This run uses the IHP SG13G2 PDK with a modified .lib file. The gates' delay, capacitance and power values were changed, so the results differ from those of the original IHP SG13G2. The other PDK files (.lef, .gds, wire RC) are unchanged.

### src/rtl/logic8_pkg.sv
// logic8_pkg: opcodes, FSM state encoding and requester count shared by the logic8 arbiter slice.
package logic8_pkg;
    localparam int NREQ = 4;
    localparam logic [1:0] OP_OR  = 2'b00;
    localparam logic [1:0] OP_AND = 2'b01;
    localparam logic [1:0] OP_XOR = 2'b10;
    localparam logic [1:0] OP_NOR = 2'b11;
    typedef enum logic [1:0] {IDLE = 2'd0, EXEC = 2'd1, RESP = 2'd2} state_t;
endpackage

### src/rtl/logic8_unit.sv
// logic8_unit: combinational 8-bit bitwise logic unit (OR/AND/XOR/NOR) built on the 8-bit OR gate block.
module logic8_or8 (
    input  logic [7:0] a,
    input  logic [7:0] b,
    output logic [7:0] y
);
    assign y = a | b;
endmodule

module logic8_unit
    import logic8_pkg::*;
(
    input  logic [1:0] op,
    input  logic [7:0] in1,
    input  logic [7:0] in2,
    output logic [7:0] out
);
    logic [7:0] or_y;
    logic8_or8 u_or (.a(in1), .b(in2), .y(or_y));
    // NOR reuses the OR block rather than a second gate array
    assign out = op == OP_OR  ? or_y :
                 op == OP_AND ? in1 & in2 :
                 op == OP_XOR ? in1 ^ in2 : ~or_y;
endmodule

### src/rtl/logic8_arbiter.sv
// logic8_arbiter: four-requester arbiter sharing one logic8_unit behind a valid/ready result.
// Define LOGIC8_ARB_RR_EN for round-robin selection; otherwise lowest index wins.
module logic8_arbiter
    import logic8_pkg::*;
#(
    parameter int W = 8
) (
    input  logic        clk,
    input  logic        reset,
    input  logic [3:0]  req,
    input  logic [7:0]  op,
    input  logic [31:0] in1,
    input  logic [31:0] in2,
    output logic [3:0]  gnt,
    output logic [7:0]  out,
    output logic [1:0]  out_id,
    output logic        out_valid,
    input  logic        out_ready
);
    state_t      state, state_nxt;
    logic [1:0]  win, id, opr;
    logic [7:0]  a, b, res;

`ifdef LOGIC8_ARB_RR_EN
    logic [1:0] ptr;
    // scan from the farthest offset down so the nearest request at/after ptr wins
    always_comb begin
        win = ptr;
        for (int i = NREQ - 1; i >= 0; i--)
            if (req[ptr + 2'(i)]) win = ptr + 2'(i);
    end
`else
    always_comb begin
        win = 2'd0;
        for (int i = NREQ - 1; i >= 0; i--)
            if (req[i]) win = 2'(i);
    end
`endif

    always_comb begin
        state_nxt = state;
        case (state)
            IDLE:    state_nxt = |req ? EXEC : IDLE;
            EXEC:    state_nxt = RESP;
            RESP:    state_nxt = out_ready ? IDLE : RESP;
            default: state_nxt = IDLE;
        endcase
    end

    logic8_unit u_unit (.op(opr), .in1(a), .in2(b), .out(res));

    always_ff @(posedge clk) begin
        if (reset) begin
            state     <= IDLE;
            gnt       <= '0;
            out       <= '0;
            out_id    <= '0;
            out_valid <= 1'b0;
            id        <= '0;
            opr       <= '0;
            a         <= '0;
            b         <= '0;
`ifdef LOGIC8_ARB_RR_EN
            ptr       <= '0;
`endif
        end else begin
            state <= state_nxt;
            gnt   <= '0;
            if (state == IDLE && |req) begin
                gnt <= 4'b0001 << win;
                id  <= win;
                opr <= op[{win, 1'b0} +: 2];
                a   <= in1[{win, 3'b000} +: 8];
                b   <= in2[{win, 3'b000} +: 8];
`ifdef LOGIC8_ARB_RR_EN
                ptr <= win + 2'd1;
`endif
            end
            if (state == EXEC) begin
                out       <= res;
                out_id    <= id;
                out_valid <= 1'b1;
            end
            if (state == RESP && out_ready) out_valid <= 1'b0;
        end
    end
endmodule

### config.mk
export PLATFORM = ihp-sg13g2
export DESIGN_NAME = logic8_arbiter
export DESIGN_NICKNAME = d
export VERILOG_FILES = /design/src/rtl/logic8_pkg.sv /design/src/rtl/logic8_unit.sv /design/src/rtl/logic8_arbiter.sv
export SDC_FILE = /design/constraint.sdc
export NUM_CORES = 1
export LEC_CHECK = 0
export BUFFER_PORTS_ARGS = -buffer_cell sg13g2_buf_1
export CAP_MARGIN = 25
export CORE_MARGIN = 30
export CORE_UTILIZATION = 52
export DETAILED_ROUTE_END_ITERATION = 8
export GPL_TIMING_DRIVEN = 0
export LIB_FILES = /design/modified/sg13g2_stdcell_typ_1p20V_25C.lib
export PLACE_DENSITY = 0.82
export SYNTH_ARGS = -nofsm -noshare
export SYNTH_HDL_FRONTEND = slang
export SYNTH_SLANG_ARGS = --single-unit
### constraint.sdc
create_clock -name clk -period 1 [get_ports clk]
set_input_delay 0.1 -clock clk [delete_from_list [all_inputs] [get_ports clk]]
set_output_delay 0.1 -clock clk [all_outputs]
set_load 0.05 [all_outputs]
### ihp-sg13g2_excerpts/config.mk
# Some lines of ihp-sg13g2/config.mk
# A value set with ?= is a default, which the design's own settings replace.
export DONT_USE_CELLS += \
sg13g2_lgcp_1 \
sg13g2_sighold \
sg13g2_slgcp_1 \
sg13g2_dfrbp_2
export IO_PLACER_V ?= Metal2
export IO_PLACER_H ?= Metal3
export CORE_MARGIN ?= 17.5
export PLACE_DENSITY ?= 0.65
export MIN_ROUTING_LAYER    ?= Metal2
export MAX_ROUTING_LAYER    ?= Metal5
### ihp-sg13g2_excerpts/tech.lef
# Some lines of ihp-sg13g2/lef/sg13g2_tech.lef
LAYER Metal1
  TYPE ROUTING ;
  DIRECTION HORIZONTAL ;
  PITCH 0.42 ;
  WIDTH 0.16 ;
END Metal1
LAYER Metal2
  TYPE ROUTING ;
  DIRECTION VERTICAL ;
  PITCH 0.48 ;
  WIDTH 0.20 ;
END Metal2
LAYER Metal3
  TYPE ROUTING ;
  DIRECTION HORIZONTAL ;
  PITCH 0.42 ;
  WIDTH 0.20 ;
END Metal3
LAYER Metal4
  TYPE ROUTING ;
  DIRECTION VERTICAL ;
  PITCH 0.48 ;
  WIDTH 0.20 ;
END Metal4
LAYER Metal5
  TYPE ROUTING ;
  DIRECTION HORIZONTAL ;
  PITCH 0.42 ;
  WIDTH 0.20 ;
END Metal5
# Some lines of ihp-sg13g2/lef/sg13g2_stdcell.lef
SITE CoreSite
  CLASS CORE ;
  SIZE 0.48 BY 3.78 ;
END CoreSite
### ihp-sg13g2_excerpts/setRC.tcl
# Some lines of ihp-sg13g2/setRC.tcl
# Resistance in kohm and capacitance in pF, per um of wire. Final timing uses extracted values instead.
set_layer_rc -layer Metal2 -resistance 2.53519E-03 -capacitance 1.69121E-04
set_layer_rc -layer Metal3 -resistance 1.54329E-03 -capacitance 1.82832E-04
set_layer_rc -layer Metal4 -resistance 6.31424E-04 -capacitance 1.66454E-04
set_layer_rc -layer Metal5 -resistance 6.84051E-04 -capacitance 8.57431E-05
set_wire_rc -signal -resistance 2.07259E-03 -capacitance 1.73072E-04
set_wire_rc -clock -resistance 2.48603E-03 -capacitance 1.44812E-04
### ihp-sg13g2_excerpts/modified/cells.lib
/* modified .lib (not the original values) */
/* Excerpt of the modified library that the flow read. It holds, for a selection of cell families,
   the type with the most total area after synthesis of the first run. Some cells of the worst setup
   path after layout of the first run are included. Delay tables are given for some arcs of that
   path, cut to the rows and columns near its slews and loads. Where several tables fit an arc's
   edges, the slowest sets its delay; tables that set no delay on this path are left out. Further
   tables are examples, with their first few index points only. Everything else is left out. */
/* /design/modified/sg13g2_stdcell_typ_1p20V_25C.lib (modified) */
library (sg13g2_stdcell_typ_1p20V_25C) {
  delay_model : table_lookup;
  capacitive_load_unit (1,pf);
  leakage_power_unit : "1pW";
  time_unit : "1ns";
  voltage_unit : "1V";
  input_threshold_pct_fall : 50;
  input_threshold_pct_rise : 50;
  nom_voltage : 1.2;
  output_threshold_pct_fall : 50;
  output_threshold_pct_rise : 50;
  slew_lower_threshold_pct_fall : 20;
  slew_lower_threshold_pct_rise : 20;
  slew_upper_threshold_pct_fall : 80;
  slew_upper_threshold_pct_rise : 80;
  power_lut_template (POWER_7x7ds1) {
    variable_1 : input_transition_time;
    variable_2 : total_output_net_capacitance;
  }
  lu_table_template (TIMING_DELAY_7x7ds1) {
    variable_1 : input_net_transition;
    variable_2 : total_output_net_capacitance;
  }
  power_lut_template (passive_POWER_7x1ds1) {
    variable_1 : input_transition_time;
  }
  cell (sg13g2_a21o_1) {
    area : 12.7008;
    cell_leakage_power : 147.215;
    pin (X) {
      direction : "output";
      function : "((A1*A2)+B1)";
      timing () {
        related_pin : "A2";
        timing_sense : positive_unate;
        timing_type : combinational;
        when : "!B1";
        cell_rise (TIMING_DELAY_7x7ds1) {
          index_1 ("0.0186, 0.0966, 0.174");
          index_2 ("0.001, 0.0234");
          values ( \
            "0.102476, 0.187886", \
            "0.142672, 0.228596", \
            "0.172027, 0.259275" \
          );
        }
      }
    }
    pin (A1) {
      direction : "input";
      capacitance : 0.00198383;
      rise_capacitance : 0.00197829;
      fall_capacitance : 0.00198939;
    }
    pin (A2) {
      direction : "input";
      capacitance : 0.00204936;
      rise_capacitance : 0.00208151;
      fall_capacitance : 0.00201719;
    }
    pin (B1) {
      direction : "input";
      capacitance : 0.00192109;
      rise_capacitance : 0.00196805;
      fall_capacitance : 0.00187414;
    }
  }
  cell (sg13g2_and3_1) {
    area : 12.7008;
    cell_leakage_power : 112.93;
    pin (X) {
      direction : "output";
      function : "(A*B*C)";
      timing () {
        related_pin : "A";
        timing_sense : positive_unate;
        timing_type : combinational;
        cell_rise (TIMING_DELAY_7x7ds1) {
          index_1 ("0.0186, 0.0966, 0.174");
          index_2 ("0.001, 0.0234, 0.039");
          values ( \
            "0.0818094, 0.150612, 0.190619", \
            "0.110747, 0.180014, 0.220283", \
            "0.131813, 0.202477, 0.242765" \
          );
        }
      }
    }
    pin (A) {
      direction : "input";
      capacitance : 0.00230751;
      rise_capacitance : 0.00230103;
      fall_capacitance : 0.00231398;
    }
    pin (B) {
      direction : "input";
      capacitance : 0.00228811;
      rise_capacitance : 0.00232644;
      fall_capacitance : 0.00224978;
    }
    pin (C) {
      direction : "input";
      capacitance : 0.00229546;
      rise_capacitance : 0.00234472;
      fall_capacitance : 0.0022462;
    }
  }
  cell (sg13g2_buf_8) {
    area : 23.5872;
    cell_leakage_power : 664.982;
    pin (X) {
      direction : "output";
      function : "A";
      timing () {
        related_pin : "A";
        timing_sense : positive_unate;
        timing_type : combinational;
        cell_fall (TIMING_DELAY_7x7ds1) {
          index_1 ("0.0186, 0.0966");
          index_2 ("0.001, 0.1872, 0.312");
          values ( \
            "0.0668232, 0.136299, 0.17416", \
            "0.10621, 0.176968, 0.214893" \
          );
        }
      }
    }
    pin (A) {
      direction : "input";
      capacitance : 0.00907973;
      rise_capacitance : 0.00923138;
      fall_capacitance : 0.00892808;
    }
  }
  cell (sg13g2_dfrbpq_1) {
    area : 48.9888;
    cell_leakage_power : 592.199;
    pin (Q) {
      direction : "output";
      function : "IQ";
      timing () {
        related_pin : "CLK";
        timing_sense : non_unate;
        timing_type : rising_edge;
        cell_fall (TIMING_DELAY_7x7ds1) {
          index_1 ("0.0186, 0.0966");
          index_2 ("0.001, 0.0234, 0.039");
          values ( \
            "0.118799, 0.161021, 0.187673", \
            "0.147758, 0.190077, 0.216834" \
          );
        }
      }
    }
    pin (CLK) {
      direction : "input";
      capacitance : 0.00304665;
      rise_capacitance : 0.00326629;
      fall_capacitance : 0.0027904;
      internal_power () {
        rise_power (passive_POWER_7x1ds1) {
          index_1 ("0.0186, 0.0966");
          values ( \
            "0.0152446, 0.0147115" \
          );
        }
      }
    }
    pin (D) {
      direction : "input";
      capacitance : 0.00156158;
      rise_capacitance : 0.00155048;
      fall_capacitance : 0.00157269;
    }
    pin (RESET_B) {
      direction : "input";
      capacitance : 0.00559533;
      rise_capacitance : 0.00560625;
      fall_capacitance : 0.00558622;
    }
    ff (IQ,IQN) {
      clear : "RESET_B'";
      clocked_on : "CLK";
      next_state : "D";
    }
  }
  cell (sg13g2_inv_1) {
    area : 5.4432;
    cell_leakage_power : 73.7137;
    pin (Y) {
      direction : "output";
      function : "!(A)";
      timing () {
        related_pin : "A";
        timing_sense : negative_unate;
        timing_type : combinational;
        cell_rise (TIMING_DELAY_7x7ds1) {
          index_1 ("0.0186, 0.0966");
          index_2 ("0.001, 0.0234, 0.039");
          values ( \
            "0.0242663, 0.100178, 0.151202", \
            "0.0470034, 0.150307, 0.203364" \
          );
        }
      }
    }
    pin (A) {
      direction : "input";
      capacitance : 0.00226529;
      rise_capacitance : 0.00230617;
      fall_capacitance : 0.00222441;
    }
  }
  cell (sg13g2_mux2_1) {
    area : 18.144;
    cell_leakage_power : 263.583;
    pin (X) {
      direction : "output";
      function : "(!S*A0)+(S*A1)";
      timing () {
        related_pin : "A0";
        timing_sense : positive_unate;
        timing_type : combinational;
        cell_rise (TIMING_DELAY_7x7ds1) {
          index_1 ("0.0186, 0.0966, 0.174");
          index_2 ("0.001, 0.0234");
          values ( \
            "0.0793178, 0.150218", \
            "0.114972, 0.186207", \
            "0.139235, 0.211366" \
          );
        }
      }
    }
    pin (A0) {
      direction : "input";
      capacitance : 0.00247469;
      rise_capacitance : 0.00251248;
      fall_capacitance : 0.00243689;
    }
    pin (A1) {
      direction : "input";
      capacitance : 0.0025673;
      rise_capacitance : 0.00260494;
      fall_capacitance : 0.00252966;
    }
    pin (S) {
      direction : "input";
      capacitance : 0.00449478;
      rise_capacitance : 0.00453597;
      fall_capacitance : 0.00445359;
    }
  }
  cell (sg13g2_nand2b_1) {
    area : 9.072;
    cell_leakage_power : 96.4635;
    pin (Y) {
      direction : "output";
      function : "!(!A_N*B)";
      timing () {
        related_pin : "A_N";
        timing_sense : positive_unate;
        timing_type : combinational;
        cell_rise (TIMING_DELAY_7x7ds1) {
          index_1 ("0.0186, 0.0966, 0.174");
          index_2 ("0.001, 0.0234");
          values ( \
            "0.0536526, 0.12109", \
            "0.0880043, 0.15603", \
            "0.109669, 0.178317" \
          );
        }
      }
      internal_power () {
        related_pin : "B";
        rise_power (POWER_7x7ds1) {
          index_1 ("0.0186, 0.0966, 0.174");
          index_2 ("0.001, 0.0234, 0.039");
          values ( \
            "0.00332044, 0.00356929, 0.00352672", \
            "0.00308531, 0.00335491, 0.00339418", \
            "0.00329723, 0.00325685, 0.00331633" \
          );
        }
      }
    }
    pin (A_N) {
      direction : "input";
      capacitance : 0.00183859;
      rise_capacitance : 0.00186312;
      fall_capacitance : 0.00181405;
    }
    pin (B) {
      direction : "input";
      capacitance : 0.0024808;
      rise_capacitance : 0.00257784;
      fall_capacitance : 0.00238377;
    }
  }
  cell (sg13g2_nor3_1) {
    area : 9.072;
    cell_leakage_power : 144.528;
    pin (Y) {
      direction : "output";
      function : "!(A+B+C)";
      timing () {
        related_pin : "B";
        timing_sense : negative_unate;
        timing_type : combinational;
        cell_rise (TIMING_DELAY_7x7ds1) {
          index_1 ("0.0186, 0.0966");
          index_2 ("0.001, 0.0234");
          values ( \
            "0.0606295, 0.22964", \
            "0.0820105, 0.25406" \
          );
        }
      }
      internal_power () {
        related_pin : "C";
        rise_power (POWER_7x7ds1) {
          index_1 ("0.0186, 0.0966");
          index_2 ("0.001, 0.0234");
          values ( \
            "0.00630952, 0.00700357", \
            "0.00602279, 0.00654789" \
          );
        }
      }
    }
    pin (A) {
      direction : "input";
      capacitance : 0.00292065;
      rise_capacitance : 0.00288103;
      fall_capacitance : 0.00296027;
    }
    pin (B) {
      direction : "input";
      capacitance : 0.00293159;
      rise_capacitance : 0.00292227;
      fall_capacitance : 0.00294092;
    }
    pin (C) {
      direction : "input";
      capacitance : 0.0028118;
      rise_capacitance : 0.00288689;
      fall_capacitance : 0.0027367;
    }
  }
  cell (sg13g2_o21ai_1) {
    area : 9.072;
    cell_leakage_power : 129.173;
    pin (Y) {
      direction : "output";
      function : "!((A1+A2)*B1)";
      timing () {
        related_pin : "A1";
        timing_sense : negative_unate;
        timing_type : combinational;
        cell_rise (TIMING_DELAY_7x7ds1) {
          index_1 ("0.0186, 0.0966, 0.174");
          index_2 ("0.001, 0.0234");
          values ( \
            "0.0835519, 0.279534", \
            "0.119185, 0.32004", \
            "0.142355, 0.354706" \
          );
        }
      }
    }
    pin (A1) {
      direction : "input";
      capacitance : 0.00246123;
      rise_capacitance : 0.00252885;
      fall_capacitance : 0.00239361;
    }
    pin (A2) {
      direction : "input";
      capacitance : 0.00243864;
      rise_capacitance : 0.0025751;
      fall_capacitance : 0.00230217;
    }
    pin (B1) {
      direction : "input";
      capacitance : 0.00234303;
      rise_capacitance : 0.00240872;
      fall_capacitance : 0.00227734;
    }
  }
  cell (sg13g2_or2_1) {
    area : 9.072;
    cell_leakage_power : 172.343;
    pin (X) {
      direction : "output";
      function : "(A+B)";
    }
    pin (A) {
      direction : "input";
      capacitance : 0.00219719;
      rise_capacitance : 0.00218878;
      fall_capacitance : 0.00220559;
    }
    pin (B) {
      direction : "input";
      capacitance : 0.00204444;
      rise_capacitance : 0.00209057;
      fall_capacitance : 0.00199829;
    }
  }
  cell (sg13g2_or3_2) {
    area : 14.5152;
    pin (X) {
      direction : "output";
      function : "(A+B+C)";
      timing () {
        related_pin : "B";
        timing_sense : positive_unate;
        timing_type : combinational;
        cell_fall (TIMING_DELAY_7x7ds1) {
          index_1 ("0.0186, 0.0966");
          index_2 ("0.001, 0.0468");
          values ( \
            "0.133047, 0.207621", \
            "0.156579, 0.231422" \
          );
        }
      }
    }
    pin (A) {
      direction : "input";
      capacitance : 0.00230126;
      rise_capacitance : 0.00230864;
      fall_capacitance : 0.00229388;
    }
    pin (B) {
      direction : "input";
      capacitance : 0.00224417;
      rise_capacitance : 0.00227513;
      fall_capacitance : 0.00221321;
    }
    pin (C) {
      direction : "input";
      capacitance : 0.00213307;
      rise_capacitance : 0.00222055;
      fall_capacitance : 0.00204559;
    }
  }
  cell (sg13g2_tiehi) {
    area : 7.2576;
    cell_leakage_power : 44.7109;
    pin (L_HI) {
      direction : "output";
      function : "1";
    }
  }
  cell (sg13g2_xor2_1) {
    area : 14.5152;
    cell_leakage_power : 177.424;
    pin (X) {
      direction : "output";
      function : "(A^B)";
      timing () {
        related_pin : "A";
        timing_sense : non_unate;
        timing_type : combinational;
        cell_rise (TIMING_DELAY_7x7ds1) {
          index_1 ("0.0186, 0.0966, 0.174");
          index_2 ("0.001, 0.0234");
          values ( \
            "0.0463937, 0.150627", \
            "0.0689983, 0.176776", \
            "0.0828315, 0.198788" \
          );
        }
      }
    }
    pin (A) {
      direction : "input";
      capacitance : 0.0042515;
      rise_capacitance : 0.0043021;
      fall_capacitance : 0.00420089;
    }
    pin (B) {
      direction : "input";
      capacitance : 0.00380035;
      rise_capacitance : 0.00386041;
      fall_capacitance : 0.00374029;
    }
  }
}
Results with the modified .lib:
Word-level counts from Yosys, hierarchy flattened
Index checks and enable logic that the tools add are counted.

word-level totals
  input bits = 79
  word-level logic and storage cells = 39
  output and inout port bits = 15
  flip-flop bits (word level) = 37

operators by class
  bitwise gates (word level) = 5
  mux-type cells = 10
  eq/ne operators = 4
  reductions and logical operators = 7
  shifts and indexed selects = 4

operators by type and width
  kind                                                               number
  32-bit by 6-bit variable part select with 8-bit output             2
  8-bit two-way mux                                                  3
  2-bit two-way mux                                                  5
  8-bit bitwise AND                                                  1
  8-bit NOT                                                          1
  8-bit OR                                                           1
  8-bit by 4-bit variable part select with 2-bit output              1
  8-bit bitwise XOR                                                  1
  2-bit one-hot mux with 3 select lines                              1
  2-bit by 1-bit == test with 1-bit output, second input constant    2
  2-bit == test, second input constant                               2
  2-bit logical NOT                                                  2
  2-bit OR reduction                                                 2
  4-bit OR reduction                                                 1
  1-bit by 2-bit << shifter with 4-bit output, first input constant  1
  1-bit logical AND                                                  2
  1-bit two-way mux                                                  1
  1-bit NOT                                                          1

Logic depth before layout (Yosys ltp)
Gate-level depths: netlist of the first run.

  depth in word-level cells = 5
  gate-level depth with buffers = 6
  gate-level depth less buffers = 4

Hierarchy
Synthesis of the first run repeated with hierarchy kept, for this count alone.

second synthesis, totals
  cells, all modules = 337
  area total of the unflattened synthesis = 4,651.4 sq um

modules (own cells, without submodules)
  module          seq. area each (sq um)  area an instance (sq um)  cells each  times used
  logic8_arbiter  1,812.6                 4,041.8                   282         1
  logic8_unit     0.0                     537.0                     47          1
  logic8_or8      0.0                     72.6                      8           1

Worst setup path before layout of the first run
No wires, ideal clock.

  path type = input to register
  from = input port req[3]
  to = register b[3]
  arrival = 709 ps
  stages on the path = 6
  data required time = 907 ps
  library setup time = 93 ps
  buffers on the path = 2
  setup slack = 198 ps
  cell sequence = or2_1 -> o21ai_1 -> buf_4 -> buf_8 -> a22oi_1 -> a21o_1

between the ends
  longest elaborated chain between the ends = 5
  elaborated cells between the ends (all ways) = 7
  classes of those cells = shift (1); mux (4); reduce/logical (2)

ends and longest elaborated chain
  element                                                 RTL line              source
  from (decl)                                             logic8_arbiter.sv:10  input logic [3:0] req,
  2-bit two-way mux (4 in series)                         logic8_arbiter.sv:36  if (req[i]) win = 2'(i);
  32-bit by 6-bit variable part select with 8-bit output  logic8_arbiter.sv:74  b <= in2[{win, 3'b000} +: 8];
  to (signal assigned)                                    logic8_arbiter.sv:74
  to (decl)                                               logic8_arbiter.sv:22  logic [7:0] a, b, res;

Several ways; a longest one is shown, not always the timed one.
A chain may end at the register's enable or synchronous reset.

Worst setup path in the final report of the first run
  from = register state[1]
  to = register b[4]

between the ends
  longest elaborated chain between the ends = 2

ends and longest elaborated chain
  element                 RTL line              source
  from (decl)             logic8_arbiter.sv:20  state_t state, state_nxt;
  from (signal assigned)  logic8_arbiter.sv:67  state <= state_nxt;
  2-bit logical NOT       logic8_arbiter.sv:69  if (state == IDLE && |req) begin
  1-bit logical AND       logic8_arbiter.sv:69

No other way between the ends.

Use of the excerpt's cells after synthesis of the first run
cells by type
  library cell      number  total area (sq um)
  dfrbpq_1          37      1,812.6
  nor3_1            39      353.8
  nand2b_1          29      263.1
  a21o_1            18      228.6
  o21ai_1           24      217.7
  inv_1             39      212.3
  buf_8             6       141.5
  mux2_1            7       127.0
  or2_1             2       18.1
  xor2_1            1       14.5
  and3_1            1       12.7
  tiehi             1       7.3
  other types (13)  119     1,088.0
  all cells         323     4,497.2

Cell delays on the worst setup path of the routed design of the first run
Loads are pin plus wire capacitance. Wire resistance can move a delay away from a plain table lookup.

start of the path
  path type = register to register
  launch clock arrival = 0.2440 ns

arcs
  library cell  arc       edge in and out  input wire delay (ns)  input transition (ns)  load capacitance (pF)  arc delay (ns)
  dfrbpq_1      CLK -> Q  rise -> fall     0.0000                 0.0460                 0.0278                 0.1785
  or3_2         B -> X    fall -> fall     0.0004                 0.0700                 0.0419                 0.2145
  buf_8         A -> X    fall -> fall     0.0006                 0.0879                 0.0147                 0.1070
  buf_2         A -> X    fall -> fall     0.0001                 0.0248                 0.0450                 0.1296
  nor3_1        B -> Y    fall -> rise     0.0009                 0.0863                 0.0045                 0.1059
  a21o_1        A2 -> X   rise -> rise     0.0000                 0.0850                 0.0043                 0.1493

end of the path
  arrival = 1.1308 ns
  data required time = 1.1570 ns
  setup slack = 0.0262 ns

Results with the modified .lib:
==> metrics.md, run 1 <==
| Metric | Value |
|---|---|
| Status | finished, final reports clean |
| Chip Height | 153.0 um |
| Tap cells | 0 |
| Detailed Route Iter0 Violations | 170 |
| Library cells used by synthesis | 25 |
| IO buf count | 92 |
| Initial cell density of the core | 0.5352 |
| # IOs | 94 |
| CP arrival | 1.13 ns |
| HP Class | in2reg |
| Die area | 23410 um2 |
| Post-DRT Antenna Nets | 0 |
| CTS H-tree depth | 3 |
| Crit Path Category | reg2reg |
| Post-route DRC violation count | 0 |
| Synth warn | 1 |
| Number of global-route vias before repair | 2692 |
| Seq/Total Area, Yosys | 0.4030 |
| Reg-to-Reg End | b[4] |
| DR vias/cell | 5.525 |
| Rows | 24 |
| Setup crit end kind | register |
| Number of buffers created by CTS | 9 |
| Overall routing resource usage | 0.07040 |
| #FFs+latches synth | 37 |
| Yosys top cell area share | 0.4030 |
| WHS Path Cells | 2 |
| Yosys top cell by area | dfrbpq_1 |
| Core Box Area | 8404 um2 |
| Final core occ | 0.6904 |
| Root buffer cell | buf_4 |
| MaxCap Viol Count | 0 |
| Reg2reg path depth | 5 |
| Minimum clock period | 0.9738 ns |
| Slew @ Worst Pin | 0.2862 ns |
| Max-fanout violation count | 0 |
| Worst slew margin | 0.8859 |
| GRT overflow | 0 |
| Pwr Density | 828.1 nW/um2 |
| Avg Inst Size Synth | 13.93 um2 |
| Switch Pwr | 838.5 uW |
| Max VDD drop | 11.40 mV |
| Startpoint Class | register |
| Minimum hold slack | 0.02248 ns |
| CTS max path bufs | 2 |
| HPWL Detailed | 10560 um |
| CTS tree | built |
| Worst r2r src | state[1] |
| Post-Route WL | 12340 um |
| Compound-cell area share of the yosys netlist | 0.1794 |
| N_diodes | 0 |
| Most common cell after layout, fill and taps aside | buf_1 |
| Pin count of the biggest net entering global routing | 9 |
| Leakage power | 0.1644 uW |
| Sink Count | 37 |
| Ratio of cells with drive above 1 in the final layout | 0.09016 |
| Clock transition at path regs | 0.05 ns |
| Metal3 routed WL | 5554 um |
| Area share of xor/xnor cells in the synthesized design | 0.003228 |
| Global-route wire length before repair | 18170 um |
| Sw Share | 0.1745 |
| Largest family of logic cells by synthesized area | simple AND/OR/NAND/NOR gates |
| R2R setup slack | 0.03 ns |
| Mapped cell area | 4498 um2 |
| Count of pins over their slew limit | 0 |
| Tcrit/Tclk final | 0.9738 |
| Register share of total power | 0.641 |
| Most frequent cells in the layout | buf_1, inv_1, nor3_1 |
| Pwr Total | 4805 uW |
| Via Count | 2696 |
| Clk Latency, worst-skew pair | 0.25 ns |
| DRT Pass-1 Iters | 4 |
| Mux cell area share after synthesis | 0.02824 |
| Routed wl Metal4 | 507 um |
| Cts-stage hold buffer count | 0 |
| Clock power frac | 0.158 |
| Routed wire per std cell | 25.28 um |
| Fmax | 1.027 GHz |
| Die width | 153.0 um |
| Placer congestion estimate | 0.5752 |
| Final Skew | 0.006277 ns |
| Hold_sp | out_ready |
| # setup viols final | 0 |
| Logic gate share of total power | 0.201 |
| Top cells by area, synth | dfrbpq_1, nor3_1, nand2b_1 |
| Area Overhead vs Synth | 29.00% |
| Wl on Metal2 | 6275 um |
| Worst EP required | 1.16 ns |
| Post-Syn Instances | 323 |
| Hold Vio Cnt, Final | 0 |
| Internal power | 3967 uW |
| Post-synthesis simple-gate area fraction | 0.2639 |
| Unrepaired setup endpoints after global routing | false |
| Final net count | 566 |
| Hold-critical path endpoint | out_valid |
| Initial antenna violation count | 0 |
| Critical-path maximum fanout | 8 |
==> registers in the layout, summed over array words and instances (netlist names) <==
signal and count:
a 8, b 8, out 8, gnt 4
id 2, opr 2, out_id 2, state 2
out_valid 1
==> logic make-up (layout without fill, tap and decap cells) <==
logic type / Yosys count / in the layout
mux: 7 / 7
other cells: 1 / 37
flops: 37 / 37
buf+inv: 64 / 193
simple gates: 136 / 136
xor+xnor: 1 / 1
compound gates: 77 / 77
==> worst max-delay path: stages (launching register included) <==
cell	delay, ns
dfrbpq_1	0.18
or3_2	0.21
buf_8	0.11
buf_2	0.13
nor3_1	0.11
a21o_1	0.15
==> synthesized netlist by cell type <==
cell / instances
or2_1: 2
nand3b_1: 5
a221oi_1: 2
buf_8: 6
o21ai_1: 24
nand2b_1: 29
nor4_1: 3
or3_1: 1
nor2b_1: 2
tiehi: 1
a22oi_1: 18
buf_1: 6
nor2_1: 22
buf_4: 5
nor3_1: 39
buf_2: 8
mux2_1: 7
a21oi_1: 15
and3_1: 1
a21o_1: 18
inv_1: 39
nand2_1: 21
xor2_1: 1
dfrbpq_1: 37
nand3_1: 11
==> metal layers <==
| metal | part of all wire | up-vias | track usage |
|---|---|---|---|
| Metal4 | 0.041 | 0 | 0.001531 |
| Metal3 | 0.45 | 81 | 0.1115 |
| Metal5 | 0 | - | 0 |
| Metal2 | 0.51 | 1206 | 0.1759 |
| Metal1 | - | 1409 | - |
==> through the flow <==
stage               setup WS (ns)  setup TNS, ns  instance area (um2)  cells
finish                    0.02619              0                 5802    488
global route              0.01357              0                 5802    488
CTS                     0.0002426              0                 5788    488
detailed placement        -0.3847         -5.423                 5608    476
global placement         -0.01544       -0.01547                 5427    451
floorplan                  0.1984              0                 4759    359
==> power by group through the flow <==
stage / Clock (uW) / Combinational, uW / Sequential [uW]
floorplan: 0 / 625 / 3160
global placement: 0 / 877 / 3100
detailed placement: 0 / 937 / 3110
CTS: 779 / 950 / 3080
global route: 830 / 1030 / 3090
finish: 760 / 965 / 3080
==> repair_timing <==
| item | CTS | global route |
|---|---|---|
| gates resized for setup | 8 | 9 |
| pin swaps | 1 | 2 |
| setup buffers | 0 | 2 |
| setup endpoints to repair | 19 | 22 |
==> worst max-delay path by stage <==
stage                  start    to  slack [ns]
floorplan             req[3]  b[3]        0.20
global placement      req[2]  b[3]       -0.02
detailed placement    req[2]  b[3]       -0.38
CTS                 state[0]  a[3]      0.0002
global route        state[1]  b[4]        0.01
finish              state[1]  b[4]        0.03
==> layout make-up <==
type | count | area (um2)
tie cells | 37 | 268.5
inverters | 39 | 212.3
plain buffers | 23 | 308.4
repair buffers | 119 | 892.7
fillers | 447 | 2602
multi-input cells | 221 | 2148
flip-flops and latches | 37 | 1814
clock buffers | 12 | 157.9
Power figures use the tool's default switching activity.
==> run 2: changes to the inputs <==
--- a/config.mk
+++ b/config.mk
@@ -5,14 +5,14 @@
 export SDC_FILE = /design/constraint.sdc
 export NUM_CORES = 1
 export LEC_CHECK = 0
-export BUFFER_PORTS_ARGS = -buffer_cell sg13g2_buf_1
 export CAP_MARGIN = 25
 export CORE_MARGIN = 30
-export CORE_UTILIZATION = 52
+export CORE_UTILIZATION = 63
 export DETAILED_ROUTE_END_ITERATION = 8
+export DONT_BUFFER_PORTS = 1
 export GPL_TIMING_DRIVEN = 0
 export LIB_FILES = /design/modified/sg13g2_stdcell_typ_1p20V_25C.lib
-export PLACE_DENSITY = 0.82
+export PLACE_DENSITY = 0.81
 export SYNTH_ARGS = -nofsm -noshare
 export SYNTH_HDL_FRONTEND = slang
 export SYNTH_SLANG_ARGS = --single-unit
Results with the modified .lib:
==> run 2 against run 1 <==
Critical endpoint is now a[4]. Critical path type unchanged. Clock power increased by 2%. Via count decreased by 17%. Cell area decreased by 10%. Clock skew increased by 0.0013 ns. Setup slack improved by 0.030 ns.
==> metrics.md, run 2 (synthesized netlist as in run 1, its figures left out) <==
| Metric | Value |
|---|---|
| Worst EP required | 1.16 ns |
| Reg2reg path depth | 6 |
| Placer congestion estimate | 0.6062 |
| Pwr Density | 907.5 nW/um2 |
| Number of global-route vias before repair | 2436 |
| Die width | 144.5 um |
| N_diodes | 0 |
| Most common cell after layout, fill and taps aside | inv_1 |
| Reg-to-Reg End | a[4] |
| Worst r2r src | state[1] |
| # IOs | 94 |
| Initial antenna violation count | 0 |
| Minimum clock period | 0.9441 ns |
| Fmax | 1.059 GHz |
| Number of buffers created by CTS | 9 |
| Core Box Area | 6985 um2 |
| GRT overflow | 0 |
| Critical-path maximum fanout | 8 |
| Via Count | 2250 |
| Leakage power | 0.1216 uW |
| Slew @ Worst Pin | 0.2734 ns |
| Count of pins over their slew limit | 0 |
| Wl on Metal2 | 5167 um |
| Detailed Route Iter0 Violations | 127 |
| # setup viols final | 0 |
| Final Skew | 0.007607 ns |
| CTS tree | built |
| Routing usage on Metal2 | 0.1605 |
| Die area | 20880 um2 |
| Max VDD drop | 4.569 mV |
| MaxCap Viol Count | 0 |
| GR Util Metal4 | 0.001486 |
| R2R setup slack | 0.06 ns |
| Routed wl Metal4 | 365 um |
| Final net count | 478 |
| Hold Vio Cnt, Final | 0 |
| Global-route wire length before repair | 16390 um |
| Pre-CTS setup slack | -0.2507 ns |
| Clock transition at path regs | 0.05 ns |
| Overall routing resource usage | 0.07140 |
| Final worst slack | 0.05595 ns |
| Metal3 routed WL | 5482 um |
| Tap cells | 0 |
| Clk Latency, worst-skew pair | 0.25 ns |
| CTS max path bufs | 2 |
| Area Overhead vs Synth | 16.14% |
| Post-Route WL | 11020 um |
| Final core occ | 0.7478 |
| Unrepaired setup endpoints after global routing | false |
| Ratio of cells with drive above 1 in the final layout | 0.1175 |
| Most frequent cells in the layout | inv_1, nor3_1, tiehi |
| Max-fanout violation count | 0 |
| IO buf count | 0 |
| HP Class | in2reg |
| CP arrival | 1.10 ns |
| Post-CTS Setup Bufs | 0 |
| Top flop regs | a (8), b (8), out (8) |
| HPWL Detailed | 9386 um |
| Chip Height | 144.5 um |
| Initial cell density of the core | 0.6439 |
| Hold_sp | out_ready |
| Routed wire per std cell | 27.54 um |
| Hold-critical path endpoint | state[1] |
| Status | finished, final reports clean |
| Worst slew margin | 0.8910 |
| Rows | 22 |
| DR vias/cell | 5.625 |
| Post-DRT Antenna Nets | 0 |
| Crit Path Category | reg2reg |
| Post-route DRC violation count | 0 |
| FILL cells | 347 |
| Minimum hold slack | 0.02001 ns |
| Global route hottest layer | Metal2 |
| Startpoint Class | register |
| Setup crit end kind | register |
| Pin count of the biggest net entering global routing | 9 |
| DRT Pass-1 Iters | 4 |
| CTS H-tree depth | 3 |
| Sink Count | 37 |
| Tcrit/Tclk final | 0.9441 |
| Root buffer cell | buf_4 |
| WHS Path Cells | 2 |
| Metal3 Resource Use GR | 0.1271 |
-- run 2: cell types whose count changed in the layout (fill, tap and decap cells not counted), moves of 2 or more --
cell	delta
dlygate4sd3_1	+4
a21oi_1	-2
a21oi_2	+2
buf_1	-93
-- run 2: repair_timing --
action,4_1_cts,5_1_grt
hold buffers,3,1
resized for setup,6,12
hold endpoints to repair,3,1
pin swaps,0,1
endpoints found under the setup margin,17,24
-- run 2: layer usage --
layer | vias up | share of wire
Metal5 | - | 0
Metal4 | 0 | 0.033
Metal3 | 41 | 0.50
Metal2 | 973 | 0.47
Metal1 | 1236 | -
-- run 2: layout make-up --
| class | count | area (um2) | share of cell area |
|---|---|---|---|
| inverter | 39 | 212.3 | 0.04064 |
| sequential | 37 | 1814 | 0.3473 |
| tie | 37 | 268.5 | 0.05141 |
| clock buffer | 12 | 157.9 | 0.03022 |
| buffer | 25 | 332.0 | 0.06356 |
| timing repair buffer | 29 | 274.0 | 0.05245 |
| multi-input combinational | 221 | 2165 | 0.4144 |
-- run 2: worst max path at each step --
stage,startpoint,slack (ns),depth (start not counted),end
6_report,state[1],0.06,6,a[4]
5_1_grt,opr[0],0.005,6,out[5]
4_1_cts,state[0],0.003,6,a[4]
3_5_place_dp,req[3],-0.25,8,b[3]
3_3_place_gp,req[3],0.08,6,a[3]
2_1_floorplan,req[3],0.20,6,b[3]
-- run 2: worst max-delay path, stage by stage (launching register included) --
cell      delay (ns)
dfrbpq_1        0.17
or3_1           0.12
buf_2           0.12
buf_8           0.10
buf_4           0.10
nor3_1          0.09
a21o_1          0.14
-- run 2: power breakdown --
group / switching (uW) / internal (uW)
Clock: 367 / 410
Sequential: 138 / 3010
Combinational: 313 / 501
-- run 2: metrics by stage --
stage,TNS (ns),cell area (um2),total power (uW),instances
final,0,5224,4741,400
after global routing,0,5224,4893,400
after CTS,0,5171,4727,399
after detailed placement,-2.841,4941,3953,384
after global placement,0,4759,3898,359
after floorplan,0,4759,3780,359
==> run 3: changes to the inputs <==
--- a/config.mk
+++ b/config.mk
@@ -13,6 +13,7 @@
 export GPL_TIMING_DRIVEN = 0
 export LIB_FILES = /design/modified/sg13g2_stdcell_typ_1p20V_25C.lib
 export PLACE_DENSITY = 0.81
+export REMOVE_ABC_BUFFERS = 1
 export SYNTH_ARGS = -nofsm -noshare
 export SYNTH_HDL_FRONTEND = slang
 export SYNTH_SLANG_ARGS = --single-unit
Results with the modified .lib:
==> run 3 against run 2 <==
The run now ends with hold timing unresolved. Register-to-register slack about the same. Count of clock-buffer cells in the layout unchanged. Sequential power about the same. Non-clock buffer count decreased by 19. Clock skew decreased by 0.0016 ns. Sequential share of layout area increased by 1.9 points. Largest cell class unchanged. Die area unchanged. Maximum frequency increased by 1.2%. Global-route usage increased by 0.32 points. Via count increased by 5.1%. Worst hold slack got worse by 0.028 ns.
==> metrics.md, run 3 (synthesized netlist as in run 1, its figures left out) <==
| Metric | Value |
|---|---|
| Placer congestion estimate | 0.5638 |
| HPWL Detailed | 9140 um |
| Area taken by multi-input logic gates | 2146 um2 |
| Hold_sp | reset |
| Via Count | 2364 |
| Initial antenna violation count | 0 |
| Fin area | 4950 um2 |
| CTS H-tree depth | 3 |
| Area Overhead vs Synth | 10.04% |
| Number of global-route vias before repair | 2278 |
| Non-Filler Instances | 381 |
| Overall routing resource usage | 0.07457 |
| Chip Height | 144.5 um |
| Final Skew | 0.006050 ns |
| Fmax | 1.072 GHz |
| Metal3 routed WL | 5279 um |
| Top flop regs | a (8), b (8), out (8) |
| Rows | 22 |
| Final core occ | 0.7086 |
| Worst slew margin | 0.9087 |
| Hold-critical path endpoint | b[0] |
| DRT Pass-1 Iters | 4 |
| CTS max path bufs | 2 |
| Detailed Route Iter0 Violations | 149 |
| Crit-path cells | or3_1 -> buf_1 -> buf_4 -> nor3_1 -> a21o_1 |
| Critical-path maximum fanout | 8 |
| Max stage delay on crit path | 0.17 ns |
| Clk Latency, worst-skew pair | 0.24 ns |
| Post-DP Area | 4618 um2 |
| CP max-delay cell | dfrbpq_1 |
| Worst r2r src | state[0] |
| CP arrival | 1.08 ns |
| Die width | 144.5 um |
| Global-route wire length before repair | 17270 um |
| Post-route DRC violation count | 0 |
| Routed wire per std cell | 30.94 um |
| Routed wl Metal4 | 423 um |
| Sequential standard cell area | 1813 um2 |
| Dpl cells | 360 |
| Ratio of cells with drive above 1 in the final layout | 0.06037 |
| Max VDD drop | 5.690 mV |
| Pin count of the biggest net entering global routing | 38 |
| Tcrit/Tclk final | 0.9327 |
| Minimum hold slack | -0.008062 ns |
| DR vias/cell | 6.205 |
| MaxCap Viol Count | 0 |
| Reg-to-Reg End | b[1] |
| N_diodes | 0 |
| Crit Path Category | reg2reg |
| Sink Count | 37 |
| Pwr Density | 940.2 nW/um2 |
| Minimum clock period | 0.9327 ns |
| Post-DRT Antenna Nets | 0 |
| Fin Setup TNS | 0 ns |
| HP Class | in2reg |
| Final net count | 459 |
| Most frequent cells in the layout | inv_1, nor3_1, dfrbpq_1, tiehi, nand2b_1 |
| Crit-path leading delay family | buffers and inverters |
| R2R setup slack | 0.07 ns |
| Status | complete, but fails checks |
| Tap cells | 0 |
| FILL cells | 348 |
| Clock transition at path regs | 0.05 ns |
| # setup viols final | 0 |
| Number of buffers created by CTS | 9 |
| Wl on Metal2 | 6085 um |
| Startpoint Class | register |
| Leakage power | 0.1313 uW |
| CTS tree | built |
| Reg2reg path depth | 5 |
| Slew @ Worst Pin | 0.2289 ns |
| Max-fanout violation count | 0 |
| Initial cell density of the core | 0.6439 |
| Core Box Area | 6985 um2 |
| Hold Vio Cnt, Final | 5 |
| Post-Route WL | 11790 um |
| WHS Path Cells | 2 |
| # IOs | 94 |
| Die area | 20880 um2 |
| Failing checks | hold timing |
| Worst EP required | 1.14 ns |
| Unrepaired setup endpoints after global routing | false |
| Setup crit end kind | register |
| GRT overflow | 0 |
| CP bufs+invs | 2 |
| IO buf count | 0 |
| Root buffer cell | buf_4 |
| Count of pins over their slew limit | 0 |
run 3: changes by cell type in the layout (fill, tap and decap cells not counted), moves of 2 or more:
cell	before	now
buf_4	16	11
dlygate4sd3_1	4	6
nor3_2	2	0
a21oi_2	2	0
nor3_1	37	39
buf_2	19	10
buf_8	6	1
a21oi_1	13	15
buf_1	21	19
run 3: final cells by class:
cell class | count | share of cell area
multi-input combinational | 221 | 0.4337
sequential | 37 | 0.3662
timing repair buffer | 35 | 0.07111
tie | 37 | 0.05425
inverter | 39 | 0.04289
clock buffer | 12 | 0.03189
run 3: what timing repair did:
| action | in CTS | in global routing |
|---|---|---|
| hold buffers | 7 | 0 |
| pin swaps | 1 | 0 |
| setup endpoints to repair | 14 | 21 |
| setup buffers | 1 | 0 |
| gates resized for setup | 3 | 11 |
| cloned | 0 | 0 |
| hold endpoints to repair | 19 | 0 |
run 3: metal layers:
| layer | up-vias | GRT usage | share of wire |
|---|---|---|---|
| Metal5 | - | 0 | 0 |
| Metal4 | 0 | 0.001699 | 0.036 |
| Metal3 | 79 | 0.1170 | 0.45 |
| Metal2 | 1092 | 0.1877 | 0.52 |
| Metal1 | 1193 | - | - |
run 3: power breakdown:
group / switching (uW) / internal, uW / total [uW]
sequential: 136 / 3010 / 3150
combinational: 297 / 434 / 731
clock: 366 / 410 / 776
run 3: worst max-delay path by stage:
stage               startpoint     end  slack, ns  cells past startpoint
global placement        req[2]    a[3]      -0.61                      4
detailed placement      req[2]    a[3]      -0.44                      6
CTS                   state[0]    b[2]       0.01                      5
floorplan               req[3]    a[0]      -0.06                      4
global route          state[0]  opr[1]      0.003                      5
finish                state[0]    b[1]       0.07                      5
run 3: per-stage QoR:
stage          total power, uW  setup WS [ns]
6_report                  4654        0.06726
5_1_grt                   4777       0.002987
4_1_cts                   4620        0.01156
3_5_place_dp              3847        -0.4410
3_3_place_gp              3772        -0.6090
2_1_floorplan             3671       -0.05829
